<file path="src/rtl/vram_scanout.sv">
// VGA 640x480@60 scan-out of a 160x120 1bpp framebuffer held in five 4K x 1 VRAM banks.
// Three-stage pipeline: address, bank select, registered colour; sync and blank travel
// through the same stages so every output lags the counters by exactly three cycles.
module vram_scanout #(
    parameter int          H_ACTIVE = 640,
    parameter int          H_FP     = 16,
    parameter int          H_SYNC   = 96,
    parameter int          H_BP     = 48,
    parameter int          V_ACTIVE = 480,
    parameter int          V_FP     = 10,
    parameter int          V_SYNC   = 2,
    parameter int          V_BP     = 33,
    parameter int          FB_WIDTH = 160,
    parameter logic [7:0]  FG_COLOR = 8'hFF,
    parameter logic [7:0]  BG_COLOR = 8'h00
) (
    input  logic        clk,
    input  logic        reset,
    input  logic        video_en,
    output logic [14:0] vram_addr,
    input  logic [4:0]  vram_data,
    output logic [1:0]  red,
    output logic [2:0]  green,
    output logic [2:0]  blue,
    output logic        hsync,
    output logic        vsync,
    output logic        vblank,
    output logic        frame_start
);

    localparam logic [9:0]  H_LAST   = 10'(H_ACTIVE + H_FP + H_SYNC + H_BP - 1);
    localparam logic [9:0]  V_LAST   = 10'(V_ACTIVE + V_FP + V_SYNC + V_BP - 1);
    localparam logic [9:0]  H_ACT    = 10'(H_ACTIVE);
    localparam logic [9:0]  V_ACT    = 10'(V_ACTIVE);
    localparam logic [9:0]  HS_START = 10'(H_ACTIVE + H_FP);
    localparam logic [9:0]  HS_END   = 10'(H_ACTIVE + H_FP + H_SYNC);
    localparam logic [9:0]  VS_START = 10'(V_ACTIVE + V_FP);
    localparam logic [9:0]  VS_END   = 10'(V_ACTIVE + V_FP + V_SYNC);
    localparam logic [14:0] STRIDE   = 15'(FB_WIDTH);

    logic [9:0]  h_cnt_q, h_cnt_d;
    logic [9:0]  v_cnt_q, v_cnt_d;
    logic [14:0] row_base_q, row_base_d;
    logic [14:0] vram_addr_q, vram_addr_d;

    logic        h_act, v_act, line_end, frame_end;
    logic        hs_on, vs_on;

    // stage 1 / stage 2 copies of the timing flags; hs/vs are stored active-low
    logic        act1_q, hs1_q, vs1_q, vb1_q, fs1_q;
    logic        act2_q, hs2_q, vs2_q, vb2_q, fs2_q;
    logic [2:0]  bsel_q;
    logic        pix;

    logic [7:0]  rgb_q, rgb_d;
    logic        hsync_q, vsync_q, vblank_q, frame_start_q;

    assign h_act     = (h_cnt_q < H_ACT);
    assign v_act     = (v_cnt_q < V_ACT);
    assign line_end  = (h_cnt_q == H_LAST);
    assign frame_end = line_end && (v_cnt_q == V_LAST);
    assign hs_on     = (h_cnt_q >= HS_START) && (h_cnt_q < HS_END);
    assign vs_on     = (v_cnt_q >= VS_START) && (v_cnt_q < VS_END);

    // Counter, row base and address next-state; the row base steps once every four lines
    always_comb begin
        h_cnt_d     = line_end ? 10'd0 : h_cnt_q + 10'd1;
        v_cnt_d     = v_cnt_q;
        row_base_d  = row_base_q;
        vram_addr_d = vram_addr_q;
        if (line_end) begin
            v_cnt_d = frame_end ? 10'd0 : v_cnt_q + 10'd1;
        end
        if (frame_end) begin
            row_base_d = 15'd0;
        end else if (line_end && (v_cnt_q[1:0] == 2'd3) && v_act) begin
            row_base_d = row_base_q + STRIDE;
        end
        if (h_act && v_act) begin
            vram_addr_d = row_base_q + {7'd0, h_cnt_q[9:2]};
        end
    end

    // Counters and stage-1 registers
    always_ff @(posedge clk or negedge reset) begin
        if (!reset) begin
            h_cnt_q     <= 10'd0;
            v_cnt_q     <= 10'd0;
            row_base_q  <= 15'd0;
            vram_addr_q <= 15'd0;
            act1_q      <= 1'b0;
            hs1_q       <= 1'b1;
            vs1_q       <= 1'b1;
            vb1_q       <= 1'b0;
            fs1_q       <= 1'b0;
        end else begin
            h_cnt_q     <= h_cnt_d;
            v_cnt_q     <= v_cnt_d;
            row_base_q  <= row_base_d;
            vram_addr_q <= vram_addr_d;
            act1_q      <= h_act && v_act;
            hs1_q       <= !hs_on;
            vs1_q       <= !vs_on;
            vb1_q       <= !v_act;
            fs1_q       <= (h_cnt_q == 10'd0) && (v_cnt_q == 10'd0);
        end
    end

    // Stage 2: bank index delayed to line up with the RAM's registered read data
    always_ff @(posedge clk or negedge reset) begin
        if (!reset) begin
            bsel_q <= 3'd0;
            act2_q <= 1'b0;
            hs2_q  <= 1'b1;
            vs2_q  <= 1'b1;
            vb2_q  <= 1'b0;
            fs2_q  <= 1'b0;
        end else begin
            bsel_q <= vram_addr_q[14:12];
            act2_q <= act1_q;
            hs2_q  <= hs1_q;
            vs2_q  <= vs1_q;
            vb2_q  <= vb1_q;
            fs2_q  <= fs1_q;
        end
    end

    // Bank mux; unused bank codes read as background
    always_comb begin
        pix = 1'b0;
        case (bsel_q)
            3'd0:    pix = vram_data[0];
            3'd1:    pix = vram_data[1];
            3'd2:    pix = vram_data[2];
            3'd3:    pix = vram_data[3];
            3'd4:    pix = vram_data[4];
            default: pix = 1'b0;
        endcase
    end

    // Colour select with blanking and video enable applied at the output stage
    always_comb begin
        rgb_d = 8'h00;
        if (act2_q && video_en) begin
            rgb_d = pix ? FG_COLOR : BG_COLOR;
        end
    end

    // Stage 3 output registers
    always_ff @(posedge clk or negedge reset) begin
        if (!reset) begin
            rgb_q         <= 8'h00;
            hsync_q       <= 1'b1;
            vsync_q       <= 1'b1;
            vblank_q      <= 1'b0;
            frame_start_q <= 1'b0;
        end else begin
            rgb_q         <= rgb_d;
            hsync_q       <= hs2_q;
            vsync_q       <= vs2_q;
            vblank_q      <= vb2_q;
            frame_start_q <= fs2_q;
        end
    end

    assign vram_addr   = vram_addr_q;
    assign red         = rgb_q[7:6];
    assign green       = rgb_q[5:3];
    assign blue        = rgb_q[2:0];
    assign hsync       = hsync_q;
    assign vsync       = vsync_q;
    assign vblank      = vblank_q;
    assign frame_start = frame_start_q;

endmodule

</file>
<file path="config.mk">
export PLATFORM = asap7
export DESIGN_NAME = vram_scanout
export DESIGN_NICKNAME = d
export VERILOG_FILES = /design/src/rtl/vram_scanout.sv
export SDC_FILE = /design/constraint.sdc
export NUM_CORES = 1
export LEC_CHECK = 0
export BUFFER_PORTS_ARGS = -buffer_cell BUFx2_ASAP7_75t_R
export CORE_ASPECT_RATIO = 0.9
export CORE_MARGIN = 1
export CORE_UTILIZATION = 50
export CORNER = TC
export DETAILED_ROUTE_END_ITERATION = 6
export GPL_TIMING_DRIVEN = 0
export PLACE_DENSITY = 0.71
export SYNTH_ARGS = -nofsm -noshare
export SYNTH_HDL_FRONTEND = slang
export SYNTH_SLANG_ARGS = --single-unit
export TNS_END_PERCENT = 20
</file>
<file path="constraint.sdc">
# times in ps, capacitances in fF
create_clock -name clk -period 610 [get_ports clk]
set_clock_uncertainty 20 [all_clocks]
set_input_delay 61 -clock clk [delete_from_list [all_inputs] [get_ports clk]]
set_output_delay 61 -clock clk [all_outputs]
set_load 1 [all_outputs]
</file>
==> results of run 1 <==
path summary, 6_finish.rpt:
kind                            slack [ps]                endpoint                  from  cells past startpoint
min in group clk                        24         vsync$_DFF_PN1_       vs2_q$_DFF_PN1_                      1
worst min register to register          24         vsync$_DFF_PN1_       vs2_q$_DFF_PN1_                      1
worst max register to register         264  v_cnt_q[7]$_DFFE_PN0P_  h_cnt_q[0]$_DFF_PN0_                      6
worst min-delay path                    24     bsel_q[1]$_DFF_PN0_                 reset                      1
worst max-delay path                   264  v_cnt_q[7]$_DFFE_PN0P_  h_cnt_q[0]$_DFF_PN0_                      6
max in group asynchronous              408         vs1_q$_DFF_PN1_                 reset                      1
per-layer routing:
metal / part of all wire [%] / vias to the layer above / global-route usage [%]
M1: - / 1295 / -
M2: 39 / 1818 / 17.2
M3: 51 / 168 / 15.6
M4: 8.6 / 20 / 1.98
M5: 2.1 / 0 / 2.27
M6: 0 / 0 / 0
M7: 0 / - / 0
where the power goes:
group | total [mW] | switching, mW | internal (mW)
Sequential | 0.0739 | 0.0000266 | 0.0739
Clock | 0.0936 | 0.0425 | 0.0510
Combinational | 0.00850 | 0.00617 | 0.00230
Total | 0.176 | 0.0487 | 0.127
cell usage in the layout, fill, tap and decap left out, types with 7 or more instances in the layout:
| cell | netlist | routed |
|---|---|---|
| AND2x2 | 12 | 12 |
| BUFx2 | 19 | 54 |
| INVx1 | 49 | 49 |
| DFFASRHQNx1 | 63 | 63 |
| NOR2x1 | 17 | 17 |
| NAND2x1 | 18 | 18 |
| XOR2x2 | 9 | 9 |
| OR4x1 | 10 | 10 |
| AO31x2 | 10 | 10 |
| BUFx4 | 0 | 9 |
| OR2x2 | 7 | 7 |
| AND4x1 | 9 | 9 |
| TIEHIx1 | 1 | 63 |
| OA21x2 | 13 | 13 |
| AND3x1 | 13 | 13 |
| OR3x1 | 15 | 15 |
| AO21x1 | 15 | 15 |
sequential cells by signal, summed over array words and instances (netlist names), 3 cells and up:
register,flops
vram_addr,15
row_base_q,10
bsel_q,3
h_cnt_q,10
v_cnt_q,10
final cells by class:
type	instances	area, sq um
Timing Repair Buffer	34	2.48
Buffer	28	2.38
Clock inverter	2	0.146
Tie cell	63	2.76
Sequential cell	63	23.9
Clock buffer	14	1.69
Inverter	51	2.26
Fill cell	546	40.2
Tap cell	70	2.04
Multi-Input combinational cell	198	22.7
kinds of logic after synthesis:
| logic type | count (synthesis) | share of synthesized area [%] |
|---|---|---|
| xor gates and xnor gates | 15 | 4.69 |
| AOI/OAI and AO/OA | 59 | 15.7 |
| other | 1 | 0.0853 |
| DFF | 63 | 46.6 |
| buffers and inverters | 79 | 9.04 |
| and+or+nand+nor | 124 | 23.9 |
stage by stage:
step	utilization, %	worst slack [ps]
finish	60.0	264
global route	60.0	260
global placement	58.2	273
floorplan	-	283
detailed placement	58.2	271
CTS	60.0	266
==> results.md, run 1 <==
- DRT antenna net count: 0
- Mapped Avg Cell Area: about 0.15 sq um
- GPL Wtd Cong: between 0.5 and 0.6
- Max stage delay cell, worst path: DFFASRHQNx1
- Area grow syn2layout: 17.7%
- Vias: 3,301
- Final hold vios: 0
- CTS tree: built
- CP Capture Type: register
- # placed instances: 507
- Top-area cell type share of the netlist area: 46.6%
- Clock Path Buffers: 2
- Largest area contributor in the netlist: DFFASRHQNx1
- CP Launch Type: register
- WP data required: between 600 and 700 ps
- GRT overflow: 0
- Cts hold-fix bufs: 0
- Die area: about 150 sq um
- Top post-synthesis cells by count: 63 x DFFASRHQNx1, 49 x INVx1, 19 x BUFx2
- VDD IR max: approximately 1.2 mV
- Max incr delay on CP: approximately 86 ps
- Status: complete, no violations
- Max Slew Vio Count: 0
- Clock Pin Slew Worst Setup and Hold Paths: 20 ps
- Hold slack: between 20 and 25 ps
- RSZ-0062 raised after global routing: no
- Fin crit share: between 50 and 60%
- Worst-margin pin slew: approximately 320 ps
- DRC viols: 0
- Setup TNS: 0 ps
- M4 Wirelength: between 70 and 80 microns
- Overall power: approximately 0.18 mW
- Vias per std cell: 6.31
- Root Buffer: BUFx4
- Cts repair resizes: 0
- M2 WL: between 300 and 400 microns
- Most numerous cell in the Yosys netlist: DFFASRHQNx1
- Initial core utilization: a little over 50%
- Crit path max-delay family: simple AND/OR/NAND/NOR gates
- Crit path time final: 346 ps
- Largest cells by area after synthesis: DFFASRHQNx1 47%, AO31x2 4.5%, INVx1 4.2%, NAND2x1 3.1%, NOR2x1 2.9%
- Yosys reg bits: 63
- WP buf/inv: 2
- P_leak: approximately 47 nW
- Core outline area: between 100 and 150 sq um
- WL/cell: around 1.7 microns
- Max-cap viol count: 0
- I/O pin count: 35
- Kind of critical path: reg2reg
- Final setup viols: 0
- DRT iter0 DRCs: 119
- Seq/Total Area, Yosys: 46.6%
- Antenna cells: 0
- Sink Count: 63
- Slew headroom: 1.00%
- Largest net degree at the start of global routing: 64
- Worst-Skew Late Latency: between 60 and 70 ps
- Via count of the first global-routing pass: around 3.1k
- Detailed Route WL: between 800 and 900 microns
- Final nets: ~460
- Placed cell area: 58.5 sq um
- Non-Filler Instances: 523
- Cells after Synth: ~340
- Tot GR Track Use: between 7 and 8%
- Cell Pwr Density: 2920 mW/mm^2
- Drt first pass iters: 3
- First-pass GRT wire length: between 1 and 1.5 mm
- Number of port buffers: 34
- Worst path cell trace: OR5x1, BUFx6f, OR4x1, BUFx6f, OR4x1, XOR2x2
- CP arrival: around 370 ps
- Cell Area, Synth: 51.3 sq um
- Die X-Extent: around 13 microns
- HPWL after DPL: between 600 and 700 microns
- Yosys warnings: 1
- Main synth FF type: DFFASRHQNx1
- FP Rows: 35
- Post-CTS Setup Bufs: 0
- WL M3: between 400 and 500 microns
- Critical path fanouts, max: 9
- Distinct cells, synth: 35
- Min-delay worst type: in2async
- CTS H-tree lvls: 3
- Share of synthesized registers carrying an async set or reset: 100%
- Layout cell share with drive strength beyond 1: between 30% and 40%
- FMAX: around 2900 MHz
- Post-route cell area: between 60 and 70 sq um
- Die H: around 12 microns
- CTS Buf Count: 9
Power figures use the tool's default switching activity.
==> run 2, diff against run 1 <==
--- a/config.mk
+++ b/config.mk
@@ -12,7 +12,7 @@
 export CORNER = TC
 export DETAILED_ROUTE_END_ITERATION = 6
 export GPL_TIMING_DRIVEN = 0
-export PLACE_DENSITY = 0.71
+export PLACE_DENSITY = 0.73
 export SYNTH_ARGS = -nofsm -noshare
 export SYNTH_HDL_FRONTEND = slang
 export SYNTH_SLANG_ARGS = --single-unit
==> constraint.sdc (replaced) <==
# times in ps, capacitances in fF
create_clock -name clk -period 281 [get_ports clk]
set_clock_uncertainty 20 [all_clocks]
set_input_delay 28.1 -clock clk [delete_from_list [all_inputs] [get_ports clk]]
set_output_delay 28.1 -clock clk [all_outputs]
set_load 1 [all_outputs]
==> results.md, run 2 (synthesis results as in run 1) <==
- Highest Signal Layer: M5
- Max incr delay on CP: between 70 and 80 ps
- Crit path time final: approximately 310 ps
- Max Slew Vio Count: 0
- Placed cell area: ~59 sq um
- FP Rows: 35
- WL M3: roughly 450 microns
- Post-route cell area: 63.8 sq um
- Die area: roughly 150 sq um
- Clock Pin Slew Worst Setup and Hold Paths: 22 ps
- Clock Path Buffers: 2
- Area of the multi-input gates: approximately 23 sq um
- CP Capture Type: register
- DRT iter0 DRCs: between 60 and 70
- Kind of critical path: reg2reg
- HPWL after DPL: 612 microns
- Max-cap viol count: 0
- RSZ-0062 raised after global routing: yes
- Largest net degree at the start of global routing: 64
- Die H: approximately 12 microns
- Via count of the first global-routing pass: 3,072
- Die X-Extent: about 13 microns
- Worst path cell trace: OR5x1, BUFx6f, OR4x1, OR4x1, XOR2x2
- Reg-to-reg startpoint: h_cnt_q[3]$_DFF_PN0_
- M2 WL: approximately 340 microns
- Vias: ~3.5k
- FF-to-FF setup slack: -33 ps
- FMAX: roughly 3200 MHz
- Tot GR Track Use: under 10%
- Layout cell share with drive strength beyond 1: a little under two fifths
- CP Launch Type: register
- Fin crit share: 112%
- Hold slack: -0.615 ps
- VDD IR max: between 2 and 2.5 mV
- Failing checks: hold timing, setup timing
- CTS tree: built
- Root Buffer: BUFx4
- Sink Count: between 60 and 70
- WP data required: about 310 ps
- Final hold vios: 2
- Initial core utilization: 51.0%
- CTS Buf Count: 9
- Setup TNS: -321 ps
- DRC viols: 0
- Number of flip-flops under the largest register name: 15
- Cell Pwr Density: approximately 5900 mW/mm^2
- Drt first pass iters: 4
- CP arrival: 340 ps
- Crit path top cell by count: OR4x1
- Core outline area: 101 sq um
- Final nets: around 500
- CTS H-tree lvls: 3
- Commonest non-fill, non-tap cells in the layout: 63 x DFFASRHQNx1, 63 x TIEHIx1, 51 x BUFx2, 49 x INVx1, 31 x BUFx3
- Detailed Route WL: between 800 and 900 microns
- Critical path fanouts, max: 5
- DRT antenna net count: 0
- Min-delay worst type: in2async
- M4 Wirelength: between 80 and 90 microns
- Slew headroom: 11.1%
- Number of port buffers: 34
- Worst-Skew Late Latency: a little over 60 ps
- P_leak: approximately 55 nW
- Max stage delay cell, worst path: DFFASRHQNx1
- I/O pin count: 35
- GRT overflow: 0
- Final Util: about 64%
- Vias per std cell: between 6 and 7
- Final worst setup slack: -33.4 ps
- First-pass GRT wire length: between 1 and 1.5 mm
- Register area: 23.9 sq um
- Antenna cells: 0
- R2R cell count: 5
- Worst-margin pin slew: 285 ps
- Overall power: approximately 0.38 mW
- Status: finished with violations
- Final setup viols: 25
- Area grow syn2layout: 24.5%
- RR Endpoint: v_cnt_q[7]$_DFFE_PN0P_
- Fillers: roughly 530
- GPL Wtd Cong: about 0.54
- WL/cell: ~1.6 microns
## run 2: changes by cell type in the layout (fill, tap and decap cells not counted), sizes merged
cell | previous run | this run
BUF | 76 | 103
INV | 53 | 55
NOR3 | 6 | 7
## run 2: cell type report
type / instances / area share [%]
buffer: 25 / 3.95
clock buffer: 12 / 2.26
clock inverter: 4 / 0.525
inverter: 51 / 3.54
multi-input combinational: 199 / 36.5
sequential: 63 / 37.4
tap: 70 / 3.20
tie: 63 / 4.32
timing repair buffer: 66 / 8.31
## run 2: metal layers
metal | vias to the layer above | GRT usage [%]
M6 | 0 | 0
M1 | 1356 | -
M7 | - | 0
M5 | 0 | 2.46
M3 | 188 | 15.1
M4 | 33 | 2.38
M2 | 1899 | 18.4
## run 2: repair_timing
action | in CTS | in global routing
hold buffers | 2 | 0
gates cloned | 0 | 1
setup buffers | 24 | 8
pin swaps | 16 | 11
endpoints found under the setup margin | 37 | 31
hold endpoints to repair | 1 | 0
resized for setup | 10 | 4
## run 2: stage by stage
step	std cells	setup slack [ps]
after global routing	553	-40.0
after floorplan	403	-45.7
after global placement	507	-53.4
after CTS	548	-38.8
final	553	-33.4
after detailed placement	507	-55.2
## run 2: power by group
part / internal (mW) / total, mW / leakage (nW) / switching (mW)
combinational: 0.00534 / 0.0188 / 42.7 / 0.0134
clock: 0.0995 / 0.200 / 2.17 / 0.100
sequential: 0.160 / 0.160 / 9.74 / 0.0000582
total: 0.265 / 0.379 / 54.7 / 0.114
## run 2: worst max-delay path: cells and delay by family (launching register included)
kind                   cells  cell delay (ps)
buffers and inverters      1               22
XOR/XNOR                   1               35
AND/OR/NAND/NOR            3              146
flip-flops                 1               74
## run 2: worst max path at each step
stage | startpoint | to | slack (ps)
after global placement | h_cnt_q[4]$_DFF_PN0_ | v_cnt_q[7]$_DFFE_PN0P_ | -53
final | h_cnt_q[3]$_DFF_PN0_ | v_cnt_q[7]$_DFFE_PN0P_ | -33
after global routing | h_cnt_q[3]$_DFF_PN0_ | v_cnt_q[7]$_DFFE_PN0P_ | -40
after detailed placement | h_cnt_q[2]$_DFF_PN0_ | v_cnt_q[7]$_DFFE_PN0P_ | -55
after CTS | h_cnt_q[4]$_DFF_PN0_ | v_cnt_q[7]$_DFFE_PN0P_ | -39
after floorplan | h_cnt_q[4]$_DFF_PN0_ | v_cnt_q[7]$_DFFE_PN0P_ | -46
==> run 3, diff against run 2 <==
--- a/config.mk
+++ b/config.mk
@@ -13,6 +13,7 @@
 export DETAILED_ROUTE_END_ITERATION = 6
 export GPL_TIMING_DRIVEN = 0
 export PLACE_DENSITY = 0.73
+export REMOVE_ABC_BUFFERS = 1
 export SYNTH_ARGS = -nofsm -noshare
 export SYNTH_HDL_FRONTEND = slang
 export SYNTH_SLANG_ARGS = --single-unit
==> results.md, run 3 (synthesis results as in run 1) <==
- Status: finished with violations
- Failing checks: hold timing, setup timing
- DRT iter0 DRCs: 90
- VDD IR max: roughly 3.1 mV
- Drt first pass iters: 2
- CP arrival: approximately 340 ps
- Cell Pwr Density: 6290 mW/mm^2
- GRT overflow: 0
- CTS H-tree lvls: 3
- Tot GR Track Use: about 7.9%
- Via count of the first global-routing pass: between 3k and 4k
- GPL Wtd Cong: around 0.57
- Die area: ~150 sq um
- Number of port buffers: 34
- DRT antenna net count: 0
- Logic pwr share: between 4 and 5%
- Largest net degree at the start of global routing: 64
- Int Power: between 0.2 and 0.3 mW
- DRC viols: 0
- Worst slack, placed: -86.0 ps
- Final worst setup slack: -22.8 ps
- Vias: 3,485
- # placed instances: roughly 480
- RR Endpoint: row_base_q[8]$_DFFE_PN0P_
- Hold slack: -5.37 ps
- Overall power: around 0.39 mW
- Max Slew Vio Count: 0
- Die X-Extent: 12.7 microns
- Fin crit share: 108%
- Number of flip-flops under the largest register name: 15
- Initial core utilization: approximately half
- M2 WL: ~340 microns
- Crit path time final: 304 ps
- WL M3: about 470 microns
- Core outline area: 101 sq um
- First-pass GRT wire length: ~1.5 mm
- FF-to-FF setup slack: -23 ps
- Max-cap viol count: 0
- Worst path cell trace: OR4x1, OR4x2, OR4x1, OA211x2
- CP Launch Type: register
- Vias per std cell: between 6 and 7
- WL/cell: roughly 1.7 microns
- Reg-to-reg startpoint: h_cnt_q[0]$_DFF_PN0_
- Worst-Skew Late Latency: 63 ps
- Part of the power in registers: approximately two fifths
- Clock share of power: between 50% and 60%
- HPWL after DPL: 590 microns
- Switch share: 27.7%
- Max stage delay cell, worst path: DFFASRHQNx1
- FMAX: roughly 3300 MHz
- Final Util: between 60 and 70%
- RSZ-0062 raised after global routing: yes
- Origin of the worst setup path: h_cnt_q[0]$_DFF_PN0_
- R2R cell count: 4
- Net Sw Power: ~0.11 mW
- Die H: 11.6 microns
- CP Capture Type: register
- Clock Pin Slew Worst Setup and Hold Paths: about 23 ps
- M4 Wirelength: 97 microns
- CTS Buf Count: 9
- CTS tree: built
- P_leak: 51.5 nW
- Slew headroom: about 4.2%
- Commonest non-fill, non-tap cells in the layout: 63 x DFFASRHQNx1, 63 x TIEHIx1, 49 x INVx1, 37 x BUFx2, 34 x BUFx3
- Clock Path Buffers: 2
- Layout cell share with drive strength beyond 1: ~36%
- Area grow syn2layout: 21.5%
- Antenna cells: 0
- Final hold vios: 4
- Kind of critical path: reg2reg
- Max incr delay on CP: approximately 73 ps
- Worst-margin pin slew: 307 ps
- Crit path top cell by count: OR4x1
- Root Buffer: BUFx4
- WP data required: between 300 and 400 ps
- Final nets: 468
- Sink Count: between 60 and 70
- FP Rows: 35
- Detailed Route WL: 931 microns
- Critical path fanouts, max: 7
- I/O pin count: 35
- Min-delay worst type: in2async
- Fillers: 502
- Final setup viols: 23
- Non-Filler Instances: approximately 530
- CP endpoint: row_base_q[8]$_DFFE_PN0P_
==> run 3: cell types whose count changed in the layout (fill, tap and decap cells not counted), moves of 3 or more <==
cell / change
BUFx6f: -4
BUFx3: +3
BUFx2: -14
BUFx10: +3
==> run 3: how the worst min path moves through the flow <==
stage / end / startpoint / cells after the start / slack [ps]
after floorplan: hs1_q$_DFF_PN1_ / reset / 0 / -19
after global placement: frame_start$_DFF_PN0_ / fs2_q$_DFF_PN0_ / 1 / 27
after detailed placement: act2_q$_DFF_PN0_ / act1_q$_DFF_PN0_ / 1 / 27
after CTS: v_cnt_q[7]$_DFFE_PN0P_ / reset / 1 / 6
after global routing: v_cnt_q[7]$_DFFE_PN0P_ / reset / 1 / -0.4
final: v_cnt_q[7]$_DFFE_PN0P_ / reset / 1 / -5
==> run 3: area by class of cell <==
cell class                      instances  area (sq um)  area share [%]
Clock buffer                           14          1.78            2.86
Clock inverter                          1        0.0875           0.140
Inverter                               51          2.32            3.72
Multi-Input combinational cell        198          23.3            37.4
Sequential cell                        63          23.9            38.3
Tap cell                               70          2.04            3.28
Tie cell                               63          2.76            4.42
Timing Repair Buffer                   73          6.04            9.69
Timing Repair inverter                  1        0.0875           0.140
==> run 3: per-layer routing <==
metal | up-vias | global-route usage [%] | share of wire (%)
M1 | 1316 | - | -
M2 | 1936 | 17.4 | 36
M3 | 208 | 16.0 | 50
M4 | 25 | 2.54 | 10
M5 | 0 | 2.49 | 2.7
M6 | 0 | 0 | 0
M7 | - | 0 | 0
==> run 3: critical path, delay by kind of cell (launching register included) <==
kind / cells / cell delay [ps]
compound gates: 1 / 37
flops: 1 / 73
simple gates: 3 / 167
==> run 3: power groups by stage <==
stage / logic (mW) / registers (mW) / clock network, mW
final: 0.0173 / 0.160 / 0.214
after global routing: 0.0190 / 0.160 / 0.226
after CTS: 0.0172 / 0.160 / 0.216
after detailed placement: 0.0167 / 0.165 / 0
after global placement: 0.0166 / 0.165 / 0
after floorplan: 0.00789 / 0.165 / 0
==> run 3: repair_timing <==
item                       4_1_cts  5_1_grt
setup buffers                   27       10
pin swaps                       20        3
setup endpoints to repair       40       35
resized for setup               11        2
hold endpoints to repair         1        0
hold buffers                     2        0
cloned                           1        0
==> run 3: through the flow <==
stage	TNS, ps	cell area (sq um)	hold WS [ps]
2_1_floorplan	-1057	51.6	-18.6
3_3_place_gp	-2026	56.1	26.8
3_5_place_dp	-2119	56.1	27.1
6_report	-193	62.3	-5.37
4_1_cts	-201	61.2	6.28
5_1_grt	-359	62.3	-0.375
